`config.mk`:
```
export PLATFORM = ihp-sg13g2
export DESIGN_NAME = cond_exec_sequencer_flat
export DESIGN_NICKNAME = d
export VERILOG_FILES = /design/src/rtl/cond_exec_sequencer_if.sv /design/src/rtl/cond_exec_sequencer.sv /design/src/flat_wrapper.sv
export SDC_FILE = /design/constraint.sdc
export NUM_CORES = 1
export LEC_CHECK = 0
export BUFFER_PORTS_ARGS = -buffer_cell sg13g2_buf_2
export CAP_MARGIN = 20
export CORE_AREA = 35 35 98 101
export DETAILED_ROUTE_END_ITERATION = 8
export DIE_AREA = 0 0 133 136
export HOLD_SLACK_MARGIN = 0.02
export SETUP_SLACK_MARGIN = 0.1
export SLEW_MARGIN = 20
export SYNTH_ARGS = -nofsm -noshare
export SYNTH_HDL_FRONTEND = slang
export SYNTH_SLANG_ARGS = --single-unit
```
`constraint.sdc`:
```
create_clock -name clk -period 1.15 [get_ports clk]
set_input_delay 0.115 -clock clk [delete_from_list [all_inputs] [get_ports clk]]
set_output_delay 0.115 -clock clk [all_outputs]
set_load 0.05 [all_outputs]
```
`src/rtl/cond_exec_sequencer_if.sv`:
```
// ID/EXE conditional-execution bundle between the pipeline and the
// condition sequencer. The pipeline side is the master; the sequencer is
// the slave.
interface cond_exec_if #(
   parameter int CNT_W = 16
);
   logic             id_valid;
   logic [3:0]       id_cond;
   logic             id_set_flags;
   logic [3:0]       exe_alu_flags;
   logic             freeze;
   logic             flush;
   logic             id_exec;
   logic             flag_stall;
   logic             exe_exec;
   logic             exe_set_flags;
   logic [3:0]       status;
   logic [CNT_W-1:0] stall_cnt;

   modport master (
      output id_valid, id_cond, id_set_flags, exe_alu_flags, freeze, flush,
      input  id_exec, flag_stall, exe_exec, exe_set_flags, status, stall_cnt
   );

   modport slave (
      input  id_valid, id_cond, id_set_flags, exe_alu_flags, freeze, flush,
      output id_exec, flag_stall, exe_exec, exe_set_flags, status, stall_cnt
   );
endinterface

```
`src/rtl/cond_exec_sequencer.sv`:
```
// Conditional-execution sequencer for the ID->EXE boundary. Holds the
// architectural NZCV register, evaluates ID condition codes (optionally
// against forwarded ALU flags), inserts EXE bubbles on flag hazards when
// forwarding is off, and counts flag-stall cycles.
module cond_exec_sequencer #(
   parameter int FWD_EN = 1,
   parameter int CNT_W  = 16
) (
   input logic        clk,
   input logic        rst,
   cond_exec_if.slave bus
);

   localparam logic FWD = (FWD_EN != 0);

   logic             exe_exec_q, exe_exec_d;
   logic             exe_set_flags_q, exe_set_flags_d;
   logic [3:0]       status_q, status_d;
   logic [CNT_W-1:0] stall_cnt_q, stall_cnt_d;

   logic [3:0]       src;
   logic             flag_n, flag_z, flag_c, flag_v;
   logic             cond_pass;
   logic             exe_writes_flags;
   logic             flag_stall;
   logic             id_exec;

   // Pick the flag source: forwarded ALU flags when the EXE instruction is
   // about to write NZCV, otherwise the architectural register.
   always_comb begin
      exe_writes_flags = exe_exec_q & exe_set_flags_q;
      src              = status_q;
      if (FWD && exe_writes_flags) begin
         src = bus.exe_alu_flags;
      end
      {flag_n, flag_z, flag_c, flag_v} = src;
   end

   // Evaluate the ARM condition field against the selected flags.
   always_comb begin
      cond_pass = 1'b0;
      case (bus.id_cond)
         4'd0:    cond_pass = flag_z;
         4'd1:    cond_pass = ~flag_z;
         4'd2:    cond_pass = flag_c;
         4'd3:    cond_pass = ~flag_c;
         4'd4:    cond_pass = flag_n;
         4'd5:    cond_pass = ~flag_n;
         4'd6:    cond_pass = flag_v;
         4'd7:    cond_pass = ~flag_v;
         4'd8:    cond_pass = flag_c & ~flag_z;
         4'd9:    cond_pass = ~flag_c | flag_z;
         4'd10:   cond_pass = (flag_n == flag_v);
         4'd11:   cond_pass = (flag_n != flag_v);
         4'd12:   cond_pass = ~flag_z & (flag_n == flag_v);
         4'd13:   cond_pass = flag_z | (flag_n != flag_v);
         4'd14:   cond_pass = 1'b1;
         default: cond_pass = 1'b0;
      endcase
   end

   // Hazard detection, issue decision and next-state for the EXE stage,
   // status register and stall counter. Flush beats a hazard so a killed
   // instruction never costs a counted stall.
   always_comb begin
      flag_stall = ~FWD & bus.id_valid & ~bus.flush &
                   (bus.id_cond != 4'd14) & exe_writes_flags;
      id_exec    = bus.id_valid & cond_pass & ~bus.flush & ~flag_stall &
                   ~bus.freeze;

      exe_exec_d      = exe_exec_q;
      exe_set_flags_d = exe_set_flags_q;
      status_d        = status_q;
      stall_cnt_d     = stall_cnt_q;

      if (!bus.freeze) begin
         // The EXE instruction retires its flags even when ID is flushed.
         if (exe_writes_flags) begin
            status_d = bus.exe_alu_flags;
         end
         if (bus.flush || flag_stall) begin
            exe_exec_d      = 1'b0;
            exe_set_flags_d = 1'b0;
         end else begin
            exe_exec_d      = bus.id_valid & cond_pass;
            exe_set_flags_d = bus.id_valid & cond_pass & bus.id_set_flags;
         end
         if (flag_stall && (stall_cnt_q != {CNT_W{1'b1}})) begin
            stall_cnt_d = stall_cnt_q + CNT_W'(1);
         end
      end
   end

   // State registers with asynchronous active-low clear.
   always_ff @(posedge clk or negedge rst) begin
      if (!rst) begin
         exe_exec_q      <= 1'b0;
         exe_set_flags_q <= 1'b0;
         status_q        <= 4'b0000;
         stall_cnt_q     <= '0;
      end else begin
         exe_exec_q      <= exe_exec_d;
         exe_set_flags_q <= exe_set_flags_d;
         status_q        <= status_d;
         stall_cnt_q     <= stall_cnt_d;
      end
   end

   assign bus.id_exec       = id_exec;
   assign bus.flag_stall    = flag_stall;
   assign bus.exe_exec      = exe_exec_q;
   assign bus.exe_set_flags = exe_set_flags_q;
   assign bus.status        = status_q;
   assign bus.stall_cnt     = stall_cnt_q;

endmodule

```
`src/flat_wrapper.sv`:
```
// flat-port wrapper written by rule: the top's interface ports become plain ports
module cond_exec_sequencer_flat 
#(
   parameter int FWD_EN = 1,
   parameter int CNT_W  = 16
)
  (clk, rst, bus_id_valid, bus_id_cond, bus_id_set_flags, bus_exe_alu_flags, bus_freeze, bus_flush, bus_id_exec, bus_flag_stall, bus_exe_exec, bus_exe_set_flags, bus_status, bus_stall_cnt);
  cond_exec_if #(.CNT_W(CNT_W)) bus_i ();
  input logic clk;
  input logic rst;
  input wire logic [$bits(bus_i.id_valid)-1:0] bus_id_valid;
  input wire logic [$bits(bus_i.id_cond)-1:0] bus_id_cond;
  input wire logic [$bits(bus_i.id_set_flags)-1:0] bus_id_set_flags;
  input wire logic [$bits(bus_i.exe_alu_flags)-1:0] bus_exe_alu_flags;
  input wire logic [$bits(bus_i.freeze)-1:0] bus_freeze;
  input wire logic [$bits(bus_i.flush)-1:0] bus_flush;
  output wire logic [$bits(bus_i.id_exec)-1:0] bus_id_exec;
  output wire logic [$bits(bus_i.flag_stall)-1:0] bus_flag_stall;
  output wire logic [$bits(bus_i.exe_exec)-1:0] bus_exe_exec;
  output wire logic [$bits(bus_i.exe_set_flags)-1:0] bus_exe_set_flags;
  output wire logic [$bits(bus_i.status)-1:0] bus_status;
  output wire logic [$bits(bus_i.stall_cnt)-1:0] bus_stall_cnt;
  assign bus_i.id_valid = bus_id_valid;
  assign bus_i.id_cond = bus_id_cond;
  assign bus_i.id_set_flags = bus_id_set_flags;
  assign bus_i.exe_alu_flags = bus_exe_alu_flags;
  assign bus_i.freeze = bus_freeze;
  assign bus_i.flush = bus_flush;
  assign bus_id_exec = bus_i.id_exec;
  assign bus_flag_stall = bus_i.flag_stall;
  assign bus_exe_exec = bus_i.exe_exec;
  assign bus_exe_set_flags = bus_i.exe_set_flags;
  assign bus_status = bus_i.status;
  assign bus_stall_cnt = bus_i.stall_cnt;
  cond_exec_sequencer #(.FWD_EN(FWD_EN), .CNT_W(CNT_W)) u_core (.clk(clk), .rst(rst), .bus(bus_i));
endmodule
```
==> reports/metrics.cfg, run 1 <==
[logic_synthesis]
synth_compound_gate_area_share_pct = 9.52
synth_warnings = 1
yosys.area.top_type = dfrbpq_1
synth.distinct_cells = 24
ys_ff_latch = 6
netlist.area_leader.share_pct = 28.0
netlist_area_mm2 = 0.00105
synth_comb_area_leader = simple AND/OR/NAND/NOR gates
synthSimpleGateAreaFrac_pct = 24.7
synth_area_leaders = dfrbpq_1 (28%), buf_1 (12%), mux4_1 (11%)
synth-xor-area-share_pct = 5.54
synth_cells = 74
synth.area.mux_share_pct = 17.8
ys_seq_area_share_pct = 28.0
avgSynthCellArea_um2 = 14.2

[floorplanning]
taps = 0
ios = 38
fp.dieW_um = 133
die_height_um = 136
core_area_mm2 = 0.00380
rows = 16
dieArea_mm2 = 0.0181
start_util_pct = 27.6

[timing]
hold_ws_ns = 0.152
hold_violations = 0
drv_fanout = 0
slew_headroom_pct = 92.9
final_max_slew_viol_count = 0
setup_viol = 3
period_share_pct = 122
fin_crit_ns = 1.40
worst_slew_pin_slew_ns = 0.179
rsz0062_at_grt = yes
fin_skew_ns = 0.00103
clock.fmax_mhz = 713
layout_setup_ws_ns = -0.252

[finish]
layout_common_cells = buf_1 (25), buf_2 (23), tielo (17)
antennaDiodeCount = 0
drive_gt1_share_pct = 23.1
n_fill_cell = 263
area_delta_synth_final_pct = 38.2
fin_nets = 137
final_common_cell = buf_1

[route]
viasPerCell = 4.93
drt_first_iter_violations = 12
wl_metal4_um = 22
wl_metal2_um = 1480
route.metal3.wl_um = 1730
drt_pass1_iterations = 3
drt_wl_total_um = 3230
antenna_left = 0
vias = 596
drcViolationCount = 0
post_drt_wl_per_cell_um = 26.7

[setup_path]
required_ns = 1.03
worstRegToRegCells = 8
cp_max_fo = 4
worstReg2RegEnd = u_core.bus.exe_set_flags
slowest_stage = mux4_1
path_cells = and2_2 -> mux4_1 -> xor2_1 -> a221oi_1 -> and3_1 -> nor2_2 -> buf_8
path_class = flop to primary output
cp_data_arrival_time_ns = 1.29
max_stage_delay_ns = 0.24
r2r-start = u_core.bus.exe_set_flags
crit_path_start_kind = flop
ff2ff_setup_slack_ns = -0.17
worst_setup_path_end_kind = primary output

[global_route]
grt_use_total_pct = 2.45
grt_max_degree = 7
grt_pass1_vias = 661
globalRouteOverflowTotal = 0
grt_pass1_wl_um = 4540
antenna_found_initial = 0

[clock_tree]
cts_made_buffers = 3
cts_sinks = 6
clock_latency_ns = 0.15
cts.clk_slew.worst_paths_ns = 0.04
cts_buffer_depth = 2
root_buffer = buf_2
cts_max_level = 1
cts_hold_buf = 0
cts_tree = built

[placed_design]
dp_hpwl_um = 2940
io_buffers = 20
place.gp.congestion = 0.568

[worst_hold_path]
min_to = u_core.bus.exe_exec
holdPathStages = 3
hp-class = input pin to flop
hold_start = bus_freeze

[status]
violations = negative setup slack
status = finished with violations

[pwr]
finalPower_mw = 0.748
p_leak_nw = 151
ir_drop_uv = 4770
power_density_mw_per_mm2 = 516

[flow_run]
timing.max_cap.violations = 0

## layer usage
metal,part of all wire [%],up-vias,GRT usage (%)
Metal3,53,8,4.81
Metal2,46,257,4.97
Metal1,-,331,-
Metal4,0.68,0,0
Metal5,0,-,0
## cell type report
class	count	area [um^2]	share of cell area (%)
flip-flops and latches	6	298	20.5
tie cells	17	123	8.51
multi-input cells	48	610	42.1
clock buffers	3	27.2	1.88
repair buffers	46	386	26.7
inverters	1	5.44	0.375
## synth_stat cells
master / n
buf_1: 17
dfrbpq_1: 6
nand2_1: 6
a21oi_1: 5
and3_1: 5
mux2_1: 4
nor2_1: 4
nor2b_1: 4
mux4_1: 3
o21ai_1: 3
nor3_1: 2
xnor2_1: 2
xor2_1: 2
a21o_1: 1
a221oi_1: 1
and2_1: 1
buf_4: 1
inv_1: 1
nand3_1: 1
nand3b_1: 1
nor4_1: 1
or3_1: 1
or4_1: 1
tielo: 1
## cell families (layout without fill, tap and decap cells)
group,count (synthesis),after routing
and+or+nand+nor,27,27
buffers and inverters,19,50
AOI/OAI and AO/OA,10,10
muxes,7,7
DFF,6,6
xor gates and xnor gates,4,4
other,1,17
## flip-flops by register name, indices dropped and copies added, names as in the netlist
signal                    cells
u_core.bus.status             4
u_core.bus.exe_set_flags      1
u_core.bus.exe_exec           1
## worst max-delay path by stage
stage	from	endpoint	slack [ns]
after floorplan	u_core.bus.exe_exec	bus_id_exec	-0.16
after global placement	u_core.bus.exe_exec	bus_id_exec	-0.18
after detailed placement	u_core.bus.exe_exec	bus_id_exec	-0.18
final	u_core.bus.exe_set_flags	bus_id_exec	-0.25
after global routing	u_core.bus.exe_set_flags	bus_id_exec	-0.32
after CTS	u_core.bus.exe_set_flags	bus_id_exec	-0.26
## through the flow
stage          worst slack, ns  cell area, um^2  std cells  TNS, ns  util (%)
4_1_cts                 -0.263             1450        121   -0.621      38.1
2_1_floorplan           -0.164             1180         90   -0.426         -
3_5_place_dp            -0.180             1390        116   -0.509      36.6
5_1_grt                 -0.316             1450        121   -0.793      38.1
3_3_place_gp            -0.180             1390        116   -0.503      36.6
6_report                -0.252             1450        121   -0.597      38.1
## critical path: cells and delay by family, from the launching register on
family	cells	cell delay (ns)
AND/OR/NAND/NOR	3	0.36
multiplexers	1	0.24
flip-flops	1	0.19
AO/OA/AOI/OAI	1	0.16
XOR/XNOR	1	0.10
buffers and inverters	1	0.09
## timing repair
item | CTS | global route
resized for setup | 3 | 0
pin swaps | 5 | 0
gates cloned | 0 | 0
setup buffers | 2 | 0
endpoints found under the setup margin | 3 | 3
## power breakdown
part           switching, mW  internal (mW)
Combinational          0.194          0.121
Sequential            0.0182          0.319
Clock                 0.0446         0.0511
Total                  0.257          0.491
Power figures use the tool's default switching activity.
==> run 2, diff against run 1 <==
Settings changed: ABC_AREA set to 1.
==> run 2 against run 1 <==
Effect of this change: the run still ends with negative setup slack unresolved; combinational power rose by 39%; clock-buffer cell count unchanged; first-iteration DRC count rose to 5.6 times the previous value; core utilization up 2.4 points; global-route usage up 0.27 points; routed wire length grew 13%; critical path type is now flop to flop; largest power group is now combinational logic; highest routed layer unchanged.
==> reports/metrics.cfg, run 2 <==
[status]
status = finished with violations
violations = negative setup slack

[floorplanning]
ios = 38
die_height_um = 136
taps = 0
dieArea_mm2 = 0.0181
rows = 16
fp.dieW_um = 133
core_area_mm2 = 0.00380
start_util_pct = 27.2

[clock_tree]
cts_hold_buf = 0
cts_made_buffers = 3
cts_max_level = 1
cts_buffer_depth = 2
cts_tree = built
clock_latency_ns = 0.15
cts.clk_slew.worst_paths_ns = 0.04
root_buffer = buf_2
cts_sinks = 6

[logic_synthesis]
synth_common_cells = nand2_1 (29), buf_1 (18), nand3_1 (11)
yosys.area.top_type = dfrbpq_1
avgSynthCellArea_um2 = 10.6
synth.distinct_cells = 15
synth-xor-area-share_pct = 0
yosysMostFrequentCell = nand2_1
synth_comb_area_leader = simple AND/OR/NAND/NOR gates
ys_seq_area_share_pct = 28.4
synth.area.mux_share_pct = 0
netlist.area_leader.share_pct = 28.4
synth_compound_gate_area_share_pct = 6.65
synth_ff_type = dfrbpq_1
ys_ff_latch = 6
synth_cells = 98
synth_warnings = 1
synth_area_leaders = dfrbpq_1 (28%), nand2_1 (20%), buf_1 (13%)
netlist_area_mm2 = 0.00104
synthSimpleGateAreaFrac_pct = 48.0

[timing]
final_max_slew_viol_count = 0
period_share_pct = 125
rsz0062_at_grt = yes
setup-tns-final_ns = -0.985
fin_skew_ns = 0.00284
layout_setup_ws_ns = -0.287
hold_ws_ns = 0.130
worst_slew_pin_slew_ns = 0.189
clock.fmax_mhz = 696
drv_fanout = 0
fin_crit_ns = 1.44
setup_viol = 4
hold_violations = 0
slew_headroom_pct = 92.5

[pwr]
power_density_mw_per_mm2 = 576
p_sw_share_pct = 38.6
combPwrFrac_pct = 49.3
power.share.clock_pct = 11.4
power.switching_mw = 0.342
pwr-share-seq_pct = 39.3
ir_drop_uv = 8290
p_int_mw = 0.544
p_leak_nw = 146
finalPower_mw = 0.887

[placed_design]
dp_hpwl_um = 2940
io_buffers = 20
place.gp.congestion = 0.518
place_ws_ns = -0.0950

[finish]
seq_area_um2 = 298
final_common_cell = buf_1
largest_reg_flops = 4
area_delta_synth_final_pct = 48.7
layout_common_cells = buf_1 (29), buf_2 (25), nand2_1 (23)
multi_input_area_um2 = 591
drive_gt1_share_pct = 28.9
antennaDiodeCount = 0
n_fill_cell = 270
fin_nets = 168

[route]
drt_first_iter_violations = 67
viasPerCell = 4.79
drt_wl_total_um = 3650
drcViolationCount = 0
antenna_left = 0
vias = 728
drt_pass1_iterations = 4
post_drt_wl_per_cell_um = 24.0

[setup_path]
setup.worst_path.end = u_core.bus.status[2]
max_stage_delay_ns = 0.19
critical_path.most_common_cell = buf_1
crit_start = u_core.bus.exe_exec
path_cells = nand2_2 -> o21ai_1 -> buf_1 -> buf_1 -> buf_1 -> buf_1 -> buf_1 -> buf_1 -> buf_1 -> buf_1 -> buf_1 -> buf_1 -> buf_2 -> o21ai_1
path_class = flop to flop
worstReg2RegEnd = u_core.bus.status[2]
slowest_stage = dfrbpq_2
ff2ff_setup_slack_ns = -0.29
crit_path_start_kind = flop
worstRegToRegCells = 14
cp_max_fo = 7
required_ns = 1.18
cp_data_arrival_time_ns = 1.47
r2r-start = u_core.bus.exe_exec
worst_setup_path_end_kind = flop

[global_route]
globalRouteOverflowTotal = 0
grt_use_metal4_pct = 0
antenna_found_initial = 0
gr-usage-metal2_pct = 7.89
grt-busiest-layer = Metal2
grt_use_total_pct = 2.72
grt_pass1_wl_um = 5130
grt_pass1_vias = 718
grtUsagemetal3_pct = 3.52
grt_max_degree = 9

[worst_hold_path]
hp-class = input pin to flop

[flow_run]
timing.max_cap.violations = 0

## run 2: cell count changes after synthesis, moves of 4 or more
cell	change
mux2_1	-4
nand2b_1	+4
and3_1	-5
inv_1	+6
a21oi_1	-5
nand3_1	+10
nand2_2	+5
nand2_1	+23
## run 2: cells by family after synthesis
kind of cell,after synthesis
buffers and inverters,25
AND/OR/NAND/NOR,59
other,1
AO/OA/AOI/OAI,7
flip-flops,6
## run 2: layout make-up
class | count | share of cell area (%)
flip-flops and latches | 6 | 19.3
inverters | 7 | 2.83
repair buffers | 53 | 29.7
tie cells | 17 | 8.01
clock buffers | 3 | 1.77
multi-input cells | 66 | 38.4
## run 2: power by group through the flow
stage | combinational [mW] | sequential, mW | clock [mW]
6_report | 0.437 | 0.348 | 0.101
5_1_grt | 0.474 | 0.351 | 0.112
4_1_cts | 0.402 | 0.350 | 0.102
3_5_place_dp | 0.348 | 0.352 | 0
3_3_place_gp | 0.344 | 0.351 | 0
2_1_floorplan | 0.190 | 0.411 | 0
## run 2: worst min path at each step
stage | cells past startpoint | slack [ns] | to | start
2_1_floorplan | 0 | 0.21 | u_core.bus.status[0] | rst
3_3_place_gp | 2 | 0.28 | u_core.bus.status[2] | bus_freeze
3_5_place_dp | 3 | 0.29 | u_core.bus.exe_set_flags | bus_id_set_flags
4_1_cts | 3 | 0.13 | u_core.bus.exe_set_flags | bus_id_set_flags
5_1_grt | 3 | 0.12 | u_core.bus.exe_set_flags | bus_id_set_flags
6_report | 3 | 0.13 | u_core.bus.exe_set_flags | bus_id_set_flags
## run 2: stage by stage
stage                     cells  util (%)  instance area, um^2
after CTS                   145      38.7                 1470
final                       152      40.5                 1540
after detailed placement    128      34.3                 1300
after global routing        152      40.5                 1540
after global placement      128      34.3                 1300
after floorplan             114         -                 1160
## run 2: worst max-delay path: cells and delay by family, from the launching register on
| kind | cells | cell delay, ns |
|---|---|---|
| flip-flops | 1 | 0.19 |
| AO/OA/AOI/OAI | 2 | 0.23 |
| buffers and inverters | 11 | 0.81 |
| AND/OR/NAND/NOR | 1 | 0.09 |
## run 2: routing by layer
layer | part of all wire (%) | wire length [um]
Metal5 | 0 | 0
Metal4 | 4.2 | 152
Metal3 | 35 | 1280
Metal2 | 61 | 2220
## run 2: what timing repair did
item	in CTS	in global routing
pin swaps	5	6
resized for setup	6	6
setup buffers	14	7
setup endpoints to repair	3	4
==> run 3, diff against run 2 <==
Settings changed: MAX_ROUTING_LAYER set to Metal4.
==> run 3 against run 2 <==
Effect of this change: the run still ends with negative setup slack unresolved; sequential power barely moved; routed wire length rose by 0.36%; die area did not move; clock skew fell by 0.0010 ns; sequential cell count did not move; core utilization did not move; critical endpoint unchanged.
==> reports/metrics.cfg, run 3 (synthesis gave the netlist of run 2 again) <==
[route]
drt_pass1_iterations = 4
vias = 729
drt_wl_total_um = 3670
antenna_left = 0
viasPerCell = 4.80
drcViolationCount = 0
post_drt_wl_per_cell_um = 24.1
drt_first_iter_violations = 70

[setup_path]
slowest_stage = dfrbpq_2
critical_path.most_common_cell = buf_1
max_stage_delay_ns = 0.19
critPathTopFamily = buffers and inverters
path_cells = nand2_2 -> o21ai_1 -> buf_1 -> buf_1 -> buf_1 -> buf_1 -> buf_1 -> buf_1 -> buf_1 -> buf_1 -> buf_1 -> buf_1 -> buf_2 -> o21ai_1
required_ns = 1.18
crit_path_start_kind = flop
cp_max_fo = 7
cp_data_arrival_time_ns = 1.47
worst_setup_path_end_kind = flop
path_class = flop to flop
crit_buf_inv = 11

[finish]
layout_common_cells = buf_1 (29), buf_2 (25), nand2_1 (23)
final_common_cell = buf_1
area_delta_synth_final_pct = 48.7
drive_gt1_share_pct = 28.9
largest_reg_flops = 4
antennaDiodeCount = 0
finalNonFillerCells = 152
fin_nets = 168
n_fill_cell = 270

[clock_tree]
cts.clk_slew.worst_paths_ns = 0.04
cts_sinks = 6
root_buffer = buf_2
cts_tree = built
clock_latency_ns = 0.15
cts_max_level = 1
cts_hold_buf = 0
cts_made_buffers = 3
cts_buffer_depth = 2

[pwr]
p_leak_nw = 146
power_density_mw_per_mm2 = 576
ir_drop_uv = 8310

[floorplanning]
die_height_um = 136
rows = 16
taps = 0
dieArea_mm2 = 0.0181
start_util_pct = 27.2
ios = 38
fp.dieW_um = 133
core_area_mm2 = 0.00380

[global_route]
antenna_found_initial = 0
grt_max_degree = 9
globalRouteOverflowTotal = 0
grt_use_total_pct = 3.78
grt_pass1_wl_um = 5150
grt_pass1_vias = 723

[timing]
fin_crit_ns = 1.43
setup_viol = 4
drv_fanout = 0
slew_headroom_pct = 92.4
rsz0062_at_grt = yes
period_share_pct = 125
final_max_slew_viol_count = 0
fin_skew_ns = 0.00180
worst_slew_pin_slew_ns = 0.190
hold_violations = 0
layout_setup_ws_ns = -0.283
clock.fmax_mhz = 698

[placed_design]
place_ws_ns = -0.0950
dp_hpwl_um = 2940
io_buffers = 20
dp_cells = 128
place.gp.congestion = 0.642

[worst_hold_path]
hp-class = input pin to flop

[status]
violations = negative setup slack
status = finished with violations

[flow_run]
timing.max_cap.violations = 0

run 3: cell counts in the layout (fill, tap and decap cells not counted):
No cell type changed its count.
run 3: cell type report:
type | instances | area (um^2) | share of cell area (%)
Inverter | 7 | 43.5 | 2.83
Clock buffer | 3 | 27.2 | 1.77
Multi-Input combinational cell | 66 | 591 | 38.4
Sequential cell | 6 | 298 | 19.3
Timing Repair Buffer | 53 | 457 | 29.7
Tie cell | 17 | 123 | 8.01
run 3: worst min-delay path: stages:
cell	delay, ns
buf_2	0.06
nand3_1	0.04
nand2_1	0.04
run 3: final timing paths:
check | cells after the start | slack, ns | startpoint | to
worst max-delay path | 14 | -0.28 | u_core.bus.exe_exec | u_core.bus.status[2]
worst min-delay path | 3 | 0.13 | bus_id_set_flags | u_core.bus.exe_set_flags
worst max register to register | 14 | -0.28 | u_core.bus.exe_exec | u_core.bus.status[2]
worst min register to register | 2 | 0.32 | u_core.bus.status[1] | u_core.bus.status[1]
max in group asynchronous | 1 | 0.93 | rst | u_core.bus.status[0]
min in group asynchronous | 1 | 0.20 | rst | u_core.bus.exe_set_flags
run 3: layer usage:
layer   share of wire [%]  vias up  routed length, um  GRT usage, %
Metal1                  -      387                  -             -
Metal2                 62      322               2260          7.89
Metal3                 36       20               1310          3.52
Metal4                2.8        0                101             0
Metal5                  0        -                  0             -
run 3: stage by stage:
step / hold WS [ns] / TNS (ns) / instance area (um^2) / power (mW) / utilization (%)
4_1_cts: 0.128 / -0.610 / 1470 / 0.853 / 38.7
3_3_place_gp: 0.278 / -0.240 / 1300 / 0.695 / 34.3
5_1_grt: 0.119 / -1.38 / 1540 / 0.938 / 40.5
2_1_floorplan: 0.212 / -0.0385 / 1160 / 0.602 / -
6_report: 0.130 / -0.991 / 1540 / 0.887 / 40.5
3_5_place_dp: 0.287 / -0.174 / 1300 / 0.700 / 34.3
run 3: report_power, final:
| group | switching [mW] | total [mW] | internal [mW] |
|---|---|---|---|
| logic | 0.276 | 0.437 | 0.161 |
| clock network | 0.0505 | 0.102 | 0.0513 |
| registers | 0.0159 | 0.348 | 0.333 |
run 3: what timing repair did:
action | in CTS | in global routing
setup buffers | 14 | 7
setup endpoints to repair | 3 | 4
gates cloned | 0 | 0
resized for setup | 6 | 6
pin swaps | 5 | 6
